===== config.mk =====
export PLATFORM = ihp-sg13g2
export DESIGN_NAME = hfosc_seq
export DESIGN_NICKNAME = d
export VERILOG_FILES = /design/src/rtl/hfosc_seq.sv
export SDC_FILE = /design/constraint.sdc
export NUM_CORES = 1
export LEC_CHECK = 0
export ABC_AREA = 1
export BUFFER_PORTS_ARGS = -buffer_cell sg13g2_buf_4
export CAP_MARGIN = 5
export CORE_MARGIN = 22
export CORE_UTILIZATION = 36
export CTS_BUF_LIST = sg13g2_buf_8
export CTS_CLUSTER_DIAMETER = 200
export DETAILED_ROUTE_END_ITERATION = 12
export GPL_TIMING_DRIVEN = 0
export PLACE_DENSITY = 0.69
export SLEW_MARGIN = 40
export SYNTH_ARGS = -nofsm -noshare
export SYNTH_HDL_FRONTEND = slang
export SYNTH_SLANG_ARGS = --single-unit

===== constraint.sdc =====
create_clock -name clk -period 1.3 [get_ports clk]
set_input_delay 0.195 -clock clk [delete_from_list [all_inputs] [get_ports clk]]
set_output_delay 0.195 -clock clk [all_outputs]
set_load 0.02 [all_outputs]

===== src/rtl/hfosc_seq.sv =====
// hfosc_seq: sequences powerup/enable of the high-frequency oscillator from the
// PMU's asynchronous fast-clock request. Runs on the always-on slow clock.
// Powerup leads enable by PU_SETTLE_CYCLES. Enable is dropped EN_DRAIN_CYCLES
// before powerup. Outputs decode only from the state register.
module hfosc_seq #(
    parameter int PU_SETTLE_CYCLES = 4,
    parameter int EN_DRAIN_CYCLES  = 2
) (
    input  logic        clk,
    input  logic        rst_n,
    input  logic        pwr_req,
    output logic        clkhf_pu,
    output logic        clkhf_en,
    output logic        clk_ready,
    output logic        busy,
    output logic [15:0] wake_count
);

    typedef enum logic [1:0] {
        OFF     = 2'd0,
        POWERUP = 2'd1,
        ON      = 2'd2,
        DRAIN   = 2'd3
    } state_t;

    localparam logic [7:0] PU_LOAD = 8'(PU_SETTLE_CYCLES - 1);
    localparam logic [7:0] EN_LOAD = 8'(EN_DRAIN_CYCLES - 1);

    state_t      state, state_nxt;
    logic [7:0]  cnt, cnt_nxt;
    logic [15:0] wake_q, wake_nxt;
    logic        req_meta, req_s;

    // two-flop synchronizer for the asynchronous PMU request
    always_ff @(posedge clk or negedge rst_n) begin
        if (!rst_n) begin
            req_meta <= 1'b0;
            req_s    <= 1'b0;
        end else begin
            req_meta <= pwr_req;
            req_s    <= req_meta;
        end
    end

    // state, shared settle/drain counter and wake counter
    always_ff @(posedge clk or negedge rst_n) begin
        if (!rst_n) begin
            state  <= OFF;
            cnt    <= 8'd0;
            wake_q <= 16'd0;
        end else begin
            state  <= state_nxt;
            cnt    <= cnt_nxt;
            wake_q <= wake_nxt;
        end
    end

    // next-state: abort wins over settle completion; drain ignores the request
    always_comb begin
        state_nxt = state;
        cnt_nxt   = cnt;
        wake_nxt  = wake_q;
        case (state)
            OFF: begin
                if (req_s) begin
                    state_nxt = POWERUP;
                    cnt_nxt   = PU_LOAD;
                end
            end
            POWERUP: begin
                if (!req_s) begin
                    state_nxt = OFF;
                    cnt_nxt   = 8'd0;
                end else if (cnt == 8'd0) begin
                    state_nxt = ON;
                    if (wake_q != 16'hFFFF) wake_nxt = wake_q + 16'd1;
                end else begin
                    cnt_nxt = cnt - 8'd1;
                end
            end
            ON: begin
                if (!req_s) begin
                    state_nxt = DRAIN;
                    cnt_nxt   = EN_LOAD;
                end
            end
            DRAIN: begin
                if (cnt == 8'd0) state_nxt = OFF;
                else             cnt_nxt   = cnt - 8'd1;
            end
            default: begin
                state_nxt = OFF;
                cnt_nxt   = 8'd0;
            end
        endcase
    end

    // output decode from the registered state only
    always_comb begin
        clkhf_pu  = 1'b0;
        clkhf_en  = 1'b0;
        clk_ready = 1'b0;
        busy      = 1'b0;
        case (state)
            POWERUP: begin clkhf_pu = 1'b1; busy = 1'b1; end
            ON:      begin clkhf_pu = 1'b1; clkhf_en = 1'b1; clk_ready = 1'b1; end
            DRAIN:   begin clkhf_pu = 1'b1; busy = 1'b1; end
            default: ;
        endcase
    end

    assign wake_count = wake_q;

endmodule


===== ihp-sg13g2_excerpts/config.mk =====
# Excerpt of ihp-sg13g2/config.mk
# The design's config.mk overrides what is set with ?=.
export DONT_USE_CELLS += \
sg13g2_lgcp_1 \
sg13g2_sighold \
sg13g2_slgcp_1 \
sg13g2_dfrbp_2
export MIN_ROUTING_LAYER    ?= Metal2
export MAX_ROUTING_LAYER    ?= Metal5

===== ihp-sg13g2_excerpts/tech.lef =====
# Excerpt of ihp-sg13g2/lef/sg13g2_tech.lef
LAYER Metal1
  TYPE ROUTING ;
  DIRECTION HORIZONTAL ;
  PITCH 0.42 ;
  WIDTH 0.16 ;
END Metal1
LAYER Metal2
  TYPE ROUTING ;
  DIRECTION VERTICAL ;
  PITCH 0.48 ;
  WIDTH 0.20 ;
END Metal2
LAYER Metal3
  TYPE ROUTING ;
  DIRECTION HORIZONTAL ;
  PITCH 0.42 ;
  WIDTH 0.20 ;
END Metal3
LAYER Metal4
  TYPE ROUTING ;
  DIRECTION VERTICAL ;
  PITCH 0.48 ;
  WIDTH 0.20 ;
END Metal4
LAYER Metal5
  TYPE ROUTING ;
  DIRECTION HORIZONTAL ;
  PITCH 0.42 ;
  WIDTH 0.20 ;
END Metal5
# Excerpt of ihp-sg13g2/lef/sg13g2_stdcell.lef
SITE CoreSite
  CLASS CORE ;
  SIZE 0.48 BY 3.78 ;
END CoreSite

===== ihp-sg13g2_excerpts/setRC.tcl =====
# Excerpt of ihp-sg13g2/setRC.tcl
# kohm/um and pF/um, for estimates until the routed wires are extracted.
set_layer_rc -layer Metal2 -resistance 2.53519E-03 -capacitance 1.69121E-04
set_layer_rc -layer Metal3 -resistance 1.54329E-03 -capacitance 1.82832E-04
set_layer_rc -layer Metal4 -resistance 6.31424E-04 -capacitance 1.66454E-04
set_layer_rc -layer Metal5 -resistance 6.84051E-04 -capacitance 8.57431E-05
set_wire_rc -signal -resistance 2.07259E-03 -capacitance 1.73072E-04
set_wire_rc -clock -resistance 2.48603E-03 -capacitance 1.44812E-04

===== ihp-sg13g2_excerpts/cells.lib =====
/* Parts of the Liberty data used for synthesis and timing (excerpt, values as in the source).
   Cells: for some kinds of gate, the type with the most total area after synthesis (run 1). Some
   cells of the worst setup path after layout (run 1) are included. Delay tables are given for some
   arcs of that path. Of an arc's conditions, only those that set its delay on the path are kept.
   The other tables are samples, cut to their first index points. Everything else is left out. */
/* ihp-sg13g2/lib/sg13g2_stdcell_typ_1p20V_25C.lib */
library (sg13g2_stdcell_typ_1p20V_25C) {
  delay_model : table_lookup;
  capacitive_load_unit (1,pf);
  leakage_power_unit : "1pW";
  time_unit : "1ns";
  voltage_unit : "1V";
  nom_temperature : 25;
  nom_voltage : 1.2;
  operating_conditions (sg13g2_stdcell_typ_1p20V_25C) {
    process : 1;
    temperature : 25;
    voltage : 1.2;
  }
  lu_table_template (TIMING_DELAY_7x7ds1) {
    variable_1 : input_net_transition;
    variable_2 : total_output_net_capacitance;
  }
  power_lut_template (passive_POWER_7x1ds1) {
    variable_1 : input_transition_time;
  }
  cell (sg13g2_a21oi_1) {
    area : 9.072;
    cell_leakage_power : 114.477;
    pin (Y) {
      direction : "output";
      function : "!((A1*A2)+B1)";
    }
    pin (A1) {
      direction : "input";
      capacitance : 0.00301392;
      rise_capacitance : 0.00298592;
      fall_capacitance : 0.00304192;
    }
    pin (A2) {
      direction : "input";
      capacitance : 0.00304949;
      rise_capacitance : 0.00309582;
      fall_capacitance : 0.00300316;
    }
    pin (B1) {
      direction : "input";
      capacitance : 0.00287829;
      rise_capacitance : 0.0029488;
      fall_capacitance : 0.00280779;
    }
  }
  cell (sg13g2_dfrbpq_1) {
    area : 48.9888;
    cell_leakage_power : 510.516;
    pin (Q) {
      direction : "output";
      function : "IQ";
    }
    pin (CLK) {
      direction : "input";
      capacitance : 0.00276968;
      rise_capacitance : 0.00296935;
      fall_capacitance : 0.00253673;
      internal_power () {
        rise_power (passive_POWER_7x1ds1) {
          index_1 ("0.0186, 0.0966, 0.174");
          values ( \
            "0.0110468, 0.0106605, 0.0106869" \
          );
        }
      }
    }
    pin (D) {
      direction : "input";
      capacitance : 0.00141962;
      rise_capacitance : 0.00140953;
      fall_capacitance : 0.00142972;
    }
    pin (RESET_B) {
      direction : "input";
      capacitance : 0.00508666;
      rise_capacitance : 0.00509659;
      fall_capacitance : 0.00507838;
    }
    ff (IQ,IQN) {
      clear : "RESET_B'";
      clocked_on : "CLK";
      next_state : "D";
    }
  }
  cell (sg13g2_inv_1) {
    area : 5.4432;
    cell_leakage_power : 63.0032;
    pin (Y) {
      direction : "output";
      function : "!(A)";
    }
    pin (A) {
      direction : "input";
      capacitance : 0.00286745;
      rise_capacitance : 0.0029192;
      fall_capacitance : 0.00281571;
    }
  }
  cell (sg13g2_nand2_1) {
    area : 7.2576;
    cell_leakage_power : 81.2456;
    pin (Y) {
      direction : "output";
      function : "!(A*B)";
    }
    pin (A) {
      direction : "input";
      capacitance : 0.00288593;
      rise_capacitance : 0.00292764;
      fall_capacitance : 0.00284422;
    }
    pin (B) {
      direction : "input";
      capacitance : 0.00297812;
      rise_capacitance : 0.00309603;
      fall_capacitance : 0.0028602;
    }
  }
  cell (sg13g2_nand4_1) {
    area : 10.8864;
    pin (Y) {
      direction : "output";
      function : "!(A*B*C*D)";
      timing () {
        related_pin : "A";
        timing_sense : negative_unate;
        timing_type : combinational;
        cell_fall (TIMING_DELAY_7x7ds1) {
          index_1 ("0.0186, 0.0966, 0.174, 0.3294, 0.6408, 1.263, 2.5074");
          index_2 ("0.001, 0.0234, 0.039, 0.0648, 0.108, 0.18, 0.3");
          values ( \
            "0.0571422, 0.23621, 0.358715, 0.560983, 0.899797, 1.46363, 2.40448", \
            "0.0832838, 0.269501, 0.392465, 0.595222, 0.934148, 1.49842, 2.43911", \
            "0.101703, 0.302745, 0.426483, 0.629321, 0.968394, 1.53301, 2.47339", \
            "0.128065, 0.362824, 0.492718, 0.69756, 1.03638, 1.60097, 2.54196", \
            "0.166688, 0.458366, 0.607765, 0.829731, 1.17673, 1.74079, 2.68016", \
            "0.222943, 0.598115, 0.783269, 1.04512, 1.43144, 2.02012, 2.9652", \
            "0.306275, 0.798252, 1.03454, 1.36326, 1.83016, 2.50546, 3.51282" \
          );
        }
      }
    }
    pin (A) {
      direction : "input";
      capacitance : 0.00287103;
      rise_capacitance : 0.00290247;
      fall_capacitance : 0.00283958;
    }
    pin (B) {
      direction : "input";
      capacitance : 0.00301034;
      rise_capacitance : 0.00310698;
      fall_capacitance : 0.00291369;
    }
    pin (C) {
      direction : "input";
      capacitance : 0.00302907;
      rise_capacitance : 0.00313842;
      fall_capacitance : 0.00291972;
    }
    pin (D) {
      direction : "input";
      capacitance : 0.00299934;
      rise_capacitance : 0.00312127;
      fall_capacitance : 0.00287742;
    }
  }
  cell (sg13g2_nor3_2) {
    area : 16.3296;
    pin (Y) {
      direction : "output";
      function : "!(A+B+C)";
      timing () {
        related_pin : "A";
        timing_sense : negative_unate;
        timing_type : combinational;
        cell_rise (TIMING_DELAY_7x7ds1) {
          index_1 ("0.0186, 0.0966, 0.174, 0.3294, 0.6408, 1.263, 2.5074");
          index_2 ("0.001, 0.0468, 0.078, 0.1296, 0.216, 0.36, 0.6");
          values ( \
            "0.0698204, 0.274513, 0.411829, 0.638429, 1.01783, 1.65016, 2.70379", \
            "0.0948904, 0.301871, 0.439684, 0.66699, 1.04692, 1.67923, 2.73304", \
            "0.109775, 0.323608, 0.461461, 0.688967, 1.06903, 1.70201, 2.75691", \
            "0.128533, 0.362803, 0.502901, 0.731004, 1.11134, 1.74478, 2.79978", \
            "0.149125, 0.428172, 0.57874, 0.814054, 1.19694, 1.83053, 2.88534", \
            "0.168562, 0.527175, 0.698296, 0.957682, 1.35908, 2.00138, 3.05584", \
            "0.199321, 0.666973, 0.881741, 1.18385, 1.63132, 2.31513, 3.39595" \
          );
        }
      }
    }
    pin (A) {
      direction : "input";
      capacitance : 0.00575969;
      rise_capacitance : 0.00569391;
      fall_capacitance : 0.00582547;
    }
    pin (B) {
      direction : "input";
      capacitance : 0.0057518;
      rise_capacitance : 0.00575015;
      fall_capacitance : 0.00575344;
    }
    pin (C) {
      direction : "input";
      capacitance : 0.00557185;
      rise_capacitance : 0.00574315;
      fall_capacitance : 0.00540054;
    }
  }
  cell (sg13g2_xnor2_1) {
    area : 14.5152;
    pin (Y) {
      direction : "output";
      function : "!(A^B)";
      timing () {
        related_pin : "A";
        timing_sense : positive_unate;
        timing_type : combinational;
        when : "B";
        cell_rise (TIMING_DELAY_7x7ds1) {
          index_1 ("0.0186, 0.0966, 0.174, 0.3294, 0.6408, 1.263, 2.5074");
          index_2 ("0.001, 0.0234, 0.039, 0.0648, 0.108, 0.18, 0.3");
          values ( \
            "0.0729248, 0.140903, 0.184162, 0.255574, 0.375121, 0.574498, 0.906366", \
            "0.10391, 0.172873, 0.216345, 0.287862, 0.407449, 0.606753, 0.939012", \
            "0.125105, 0.195179, 0.238819, 0.31038, 0.43007, 0.62939, 0.961544", \
            "0.155739, 0.228027, 0.271689, 0.343391, 0.463161, 0.66248, 0.994477", \
            "0.198068, 0.277419, 0.320882, 0.392566, 0.512153, 0.711541, 1.04369", \
            "0.25358, 0.345386, 0.390384, 0.462101, 0.581458, 0.78095, 1.11214", \
            "0.325783, 0.438232, 0.486742, 0.560578, 0.68154, 0.882217, 1.21422" \
          );
        }
      }
    }
    pin (A) {
      direction : "input";
      capacitance : 0.00562179;
      rise_capacitance : 0.00565498;
      fall_capacitance : 0.0055886;
    }
    pin (B) {
      direction : "input";
      capacitance : 0.00508831;
      rise_capacitance : 0.00510961;
      fall_capacitance : 0.00506701;
    }
  }
}

## The excerpt's cells in the synthesized netlist (run 1)

Instances and area:

| cell type | count | total area (µm²) |
|---|---|---|
| dfrbpq_1 | 28 | 1371.7 |
| inv_1 | 28 | 152.4 |
| nand2_1 | 19 | 137.9 |
| a21oi_1 | 15 | 136.1 |
| xnor2_1 | 7 | 101.6 |
| nor3_2 | 3 | 49.0 |
| nand4_1 | 3 | 32.7 |
| other types (11) | 47 | 404.6 |
| total | 150 | 2385.9 |

## Slew, load and delay along the final worst setup path (run 1)

With extracted wires. A load is pins plus wire; the timer also models wire resistance, so a delay can differ from the table's value at that load.

- Path type: flip-flop to flip-flop
- Launch clock arrival: 0.1434 ns

Arc by arc:

| cell type | arc | transitions | wire delay to the input (ns) | input transition (ns) | output load (pF) | cell delay (ns) | arrival at the output (ns) |
|---|---|---|---|---|---|---|---|
| dfrbpq_2 | CLK to Q | rise to rise | 0.0000 | 0.0285 | 0.0105 | 0.1872 | 0.3306 |
| inv_2 | A to Y | rise to fall | 0.0000 | 0.0356 | 0.0176 | 0.0430 | 0.3736 |
| nor3_2 | A to Y | fall to rise | 0.0001 | 0.0348 | 0.0088 | 0.1099 | 0.4836 |
| nand4_1 | A to Y | rise to fall | 0.0001 | 0.0914 | 0.0111 | 0.1652 | 0.6488 |
| nor3_2 | B to Y | fall to rise | 0.0000 | 0.1621 | 0.0102 | 0.1457 | 0.7946 |
| buf_2 | A to X | rise to rise | 0.0001 | 0.1102 | 0.0074 | 0.1077 | 0.9023 |
| buf_2 | A to X | rise to rise | 0.0001 | 0.0305 | 0.0112 | 0.0773 | 0.9797 |
| nand2_2 | A to Y | rise to fall | 0.0002 | 0.0339 | 0.0094 | 0.0511 | 1.0310 |
| inv_2 | A to Y | fall to rise | 0.0001 | 0.0469 | 0.0061 | 0.0321 | 1.0632 |
| nand2_2 | A to Y | rise to fall | 0.0000 | 0.0246 | 0.0403 | 0.1169 | 1.1801 |
| nand3_1 | B to Y | fall to rise | 0.0003 | 0.1410 | 0.0121 | 0.1108 | 1.2912 |
| xnor2_1 | A to Y | rise to rise | 0.0001 | 0.0841 | 0.0069 | 0.1172 | 1.4084 |

- Arrival: 1.4085 ns
- Data required time: 1.3092 ns
- Setup slack: -0.0993 ns

==> results of run 1 <==
[flip-flops by register name, summed over array words and instances, names as in the netlist]
register	count
state	2
wake_count	16
cnt	8
req_meta	1
req_s	1
[cell type report]
| type | instances | area (um^2) | area share |
|---|---|---|---|
| Timing Repair Buffer | 46 | 497 | 0.159 |
| Clock inverter | 3 | 16.3 | 0.00523 |
| Inverter | 29 | 171 | 0.0547 |
| Buffer | 1 | 7.26 | 0.00233 |
| Multi-Input combinational cell | 92 | 931 | 0.298 |
| Sequential cell | 28 | 1380 | 0.442 |
| Clock buffer | 5 | 118 | 0.0378 |
[critical path, delay by kind of cell (launching register included)]
family,cells,cell delay (ns)
DFF,1,0.19
buffers and inverters,4,0.26
and+or+nand+nor,6,0.71
xor gates and xnor gates,1,0.12
[Yosys cell counts]
master    number
xnor2_1        7
nand2_2        1
inv_1         28
nor3_2         3
buf_1          1
nand3_1        5
a21oi_1       15
dfrbpq_1      28
a21o_1         1
inv_2          1
a22oi_1        1
nand2_1       19
o21ai_1        8
nor2b_1        3
nor3_1         8
nor2_1        17
nand4_1        3
xor2_1         1
[how the worst max path moves through the flow]
stage	from	end	slack, ns
after floorplan	wake_count[1]	wake_count[14]	-0.11
after global placement	wake_count[1]	wake_count[14]	-0.27
after detailed placement	wake_count[1]	wake_count[14]	-0.33
after CTS	wake_count[0]	wake_count[14]	-0.09
after global routing	wake_count[2]	wake_count[11]	-0.20
final	wake_count[2]	wake_count[11]	-0.1
[power breakdown]
group	switching (mW)	internal, mW
Clock	0.208	0.291
Sequential	0.0911	1.44
Combinational	0.428	0.289
Total	0.727	2.02
[stage by stage]
| stage | instances | setup TNS [ns] | hold slack, ns |
|---|---|---|---|
| final | 204 | -1.12 | 0.136 |
| after global routing | 204 | -2.56 | 0.127 |
| after CTS | 199 | -0.340 | 0.131 |
| after detailed placement | 176 | -3.21 | 0.186 |
| after global placement | 172 | -2.98 | 0.185 |
| after floorplan | 150 | -0.278 | 0.184 |
[cell families (layout without fill, tap and decap cells)]
group / Yosys count / in the layout
flops: 28 / 28
simple gates: 59 / 59
xor+xnor: 8 / 8
compound gates: 25 / 25
buf+inv: 30 / 84
[routing by layer]
layer,GRT usage,vias to the layer above,routed length (um)
Metal5,0,-,0
Metal4,0,0,20
Metal3,0.0582,6,1670
Metal2,0.106,467,2610
Metal1,-,611,-
[what timing repair did]
item	4_1_cts	5_1_grt
hold buffers	0	0
pin swaps	8	13
gates resized for setup	5	21
setup buffers	19	8
setup endpoints to repair	16	19
==> metrics.yaml, run 1 <==
status:
  status: "complete, but fails checks"
  failed_checks: "setup timing"
floorplanning:
  core_area_um2: 6440
  start_util: 0.371
  die_y_um: 125
  row_count: 21
  dieArea_um2: 15700
  io_pins: 23
  dieWidth_um: 125
  taps: 0
critical_path:
  critPathKind: "flip-flop to flip-flop"
  path_cells: "inv_2 > nor3_2 > nand4_1 > nor3_2 > buf_2 > buf_2 > nand2_2 > inv_2 > nand2_2 > nand3_1 > xnor2_1"
  rr_worst_depth: 11
  r2r-end: "wake_count[11]"
  cp_slowest_cell: "dfrbpq_2"
  critPathLaunchType: "flip-flop"
  regToRegStartpoint: "wake_count[2]"
  r2r_slack_ns: -0.1
  end_kind: "flip-flop"
  crit_arrival_ns: 1.41
  crit_path_max_incr_delay_ns: 0.19
  path_max_fanout: 7
  crit_required_ns: 1.31
pwr:
  powerDensity_nw_per_um2: 881
  peakVddDrop_uv: 14600
  p_total_mw: 2.75
  power.leakage_nw: 224
drt:
  drtAntennaViolNets: 0
  drt_iter0_drc: 58
  vias_per_cell: 5.31
  vias: 1084
  drc: 0
  avgRoutedWirePerCell_um: 21.0
  dr.pass1.iters: 4
  routed_wirelength_um: 4290
yosys:
  avgSynthCellArea_um2: 15.9
  synth_comb_area_leader: "simple AND/OR/NAND/NOR gates"
  yosysTopAreaCellShare: 0.575
  yosysWarnings: 1
  ys_types: 18
  syn-instance-count: 150
  synth_top_cell_by_area: "dfrbpq_1"
  synth_seq_area_share: 0.575
  yosys.area_share.simple: 0.209
  synth_top_cells_by_area: "dfrbpq_1, inv_1, nand2_1, a21oi_1, nor2_1"
  synthesis.area_um2: 2390
  syn-num-nets: 153
  synth_compound_area_frac: 0.0973
  yosys_register_bits: 28
  yosys.area_share.xor_xnor: 0.0487
  muxShareOfSynthArea: 0
timing:
  drv_fanout: 0
  max_freq_ghz: 0.715
  tightest_slew_ns: 0.245
  worst_slack_ns: -0.0993
  hold_violations: 0
  slew_headroom: 0.902
  rsz0062_at_grt: "true"
  final.min_clock_period_ns: 1.40
  finalSetupViolCount: 16
  finalMaxSlewViolations: 0
  timing.final.crit_share: 1.08
  fin_skew_ns: 0.00303
clock_network:
  cts_buffer_depth: 2
  cts_tree: "built"
  clkSinkCount: 28
  h-tree-depth: 2
  clockRootBuffer: "buf_8"
  clkTransAtPathRegs_ns: 0.03
  clk_latency_ns: 0.15
  cts_made_buffers: 5
global_routing:
  grt_pass1_wl_um: 6870
  grt_usage: 0.0395
  grt_max_degree: 9
  antenna_found_initial: 0
  grt_pass1_vias: 1100
  grt.overflow.total: 0
placed_design:
  hpwl_um: 3110
  gp_congestion: 0.500
  place_area_um2: 2740
  portBuffers: 22
  pre_cts_ws_ns: -0.335
min_path:
  hold_path_class: "primary input to flip-flop"
  holdPathStages: 1
  min-delay-start: "pwr_req"
  min_to: "req_meta"
cells_and_area:
  stdcell_area_um2: 3120
  diodes: 0
  drive_gt1_frac: 0.299
  final_common_cell: "inv_1"
  n_fill_cell: 384
  finalNetCount: 206
  final_util: 0.485
  syn_to_final_growth_pct: 30.8
  layout_common_cells: "inv_1, buf_1, dfrbpq_1"
job:
  maxCapViolCount: 0
Power figures use the tool's default switching activity.
==> run 2, diff against run 1 <==
- PLACE_DENSITY: 0.69 -> not set
- PLACE_DENSITY_LB_ADDON: not set -> 0.05
==> run 2 against run 1 <==
The run still ends with setup timing unresolved. Highest routed layer unchanged. Design area down 1.6%. Critical path depth is 1 lower. Utilization is 0.79 points lower. Worst setup slack better by 0.050 ns. Via count rose by 0.74%. Clock power hardly changed. Largest power group unchanged. Critical path type unchanged. Routed wire length fell by 1.5%.
==> metrics.yaml, run 2 (synthesis gave the netlist of run 1 again) <==
clock_network:
  h-tree-depth: 2
  clkTransAtPathRegs_ns: 0.03
  cts_tree: "built"
  cts_buffer_depth: 2
  clockRootBuffer: "buf_8"
  postCtsHoldBufs: 0
  clk_latency_ns: 0.15
  clkSinkCount: 28
  cts_made_buffers: 5
drt:
  routed_wirelength_um: 4230
  drt_iter0_drc: 41
  metal4_length_um: 44
  drc: 0
  dr.pass1.iters: 4
  avgRoutedWirePerCell_um: 21.1
  vias_per_cell: 5.46
  wl_metal3_um: 1620
  wl_metal2_um: 2560
  drtAntennaViolNets: 0
  vias: 1092
critical_path:
  crit_required_ns: 1.32
  crit_arrival_ns: 1.37
  path_max_fanout: 4
  end_kind: "flip-flop"
  startpoint: "wake_count[0]"
  critPathKind: "flip-flop to flip-flop"
  critPathLaunchType: "flip-flop"
  regToRegStartpoint: "wake_count[0]"
pwr:
  powerDensity_nw_per_um2: 894
  power.leakage_nw: 226
  peakVddDrop_uv: 8090
floorplanning:
  dieArea_um2: 15700
  dieWidth_um: 125
  row_count: 21
  core_area_um2: 6440
  start_util: 0.371
  io_pins: 23
  taps: 0
  die_y_um: 125
min_path:
  hold_path_class: "primary input to flip-flop"
  min-delay-start: "pwr_req"
timing:
  finalMaxSlewViolations: 0
  worst_slack_ns: -0.0497
  timing.final.crit_share: 1.04
  max_freq_ghz: 0.741
  final.min_clock_period_ns: 1.35
  slew_headroom: 0.907
  rsz0062_at_grt: "true"
  fin_skew_ns: 0.00267
  drv_fanout: 0
  finalSetupViolCount: 5
  hold_violations: 0
  fin_setup_tns_ns: -0.0965
  tightest_slew_ns: 0.234
global_routing:
  grt_pass1_vias: 1106
  antenna_found_initial: 0
  grt_pass1_wl_um: 6860
  grt.overflow.total: 0
  grt_usage: 0.0404
  grt_max_degree: 9
status:
  failed_checks: "setup timing"
  status: "complete, but fails checks"
placed_design:
  place_area_um2: 2750
  gp_congestion: 0.485
  portBuffers: 22
  pre_cts_ws_ns: -0.351
  hpwl_um: 3120
cells_and_area:
  final_util: 0.477
  layout_common_cells: "inv_1, dfrbpq_1, buf_4"
  drive_gt1_frac: 0.280
  final_common_cell: "inv_1"
  syn_to_final_growth_pct: 28.7
  largest_reg_flops: 16
  n_fill_cell: 389
  finalNetCount: 203
  diodes: 0
  stdcell_area_um2: 3070
job:
  maxCapViolCount: 0
==> run 2: worst max-delay path, stage by stage, from the launching register on <==
cell	delay, ns
dfrbpq_2	0.19
nand2_2	0.07
nor3_2	0.11
nand4_1	0.16
nor3_2	0.12
nand3_1	0.14
nor3_2	0.11
nand3_1	0.09
buf_4	0.10
buf_1	0.07
o21ai_1	0.07
==> run 2: per-layer routing <==
layer | up-vias | track usage | share of wire
Metal1 | 604 | - | -
Metal2 | 476 | 0.106 | 0.61
Metal3 | 12 | 0.0612 | 0.38
Metal4 | 0 | 0 | 0.010
Metal5 | - | 0 | 0
==> run 2: stage by stage <==
step	hold WS (ns)	power, mW	instances
3_3_place_gp	0.186	2.18	172
3_5_place_dp	0.192	2.20	177
6_report	0.137	2.75	200
2_1_floorplan	0.184	1.94	150
4_1_cts	0.130	2.73	197
5_1_grt	0.124	2.90	200
==> run 2: power breakdown <==
| group | internal, mW | switching [mW] |
|---|---|---|
| clock network | 0.289 | 0.209 |
| logic | 0.286 | 0.435 |
| registers | 1.44 | 0.0857 |
==> run 2: path summary, 6_finish.rpt <==
check | to | slack, ns | depth (start not counted)
setup reg to reg | wake_count[15] | -0.05 | 10
max in group asynchronous | cnt[3] | 0.65 | 3
min in group asynchronous | wake_count[7] | 0.55 | 3
hold reg to reg | req_s | 0.20 | 0
hold / removal | req_meta | 0.14 | 1
setup / recovery | wake_count[15] | -0.05 | 10
==> run 2: timing repair <==
item	in CTS	in global routing
pin swaps	8	3
setup endpoints to repair	16	22
resized for setup	6	14
setup buffers	16	4
==> run 2: final cells by class <==
type	instances	area, um^2	share of cell area
Inverter	29	169	0.0550
Timing Repair Buffer	43	481	0.157
Clock buffer	5	118	0.0384
Clock inverter	2	10.9	0.00355
Buffer	1	7.26	0.00236
Sequential cell	28	1380	0.450
Multi-Input combinational cell	92	904	0.294
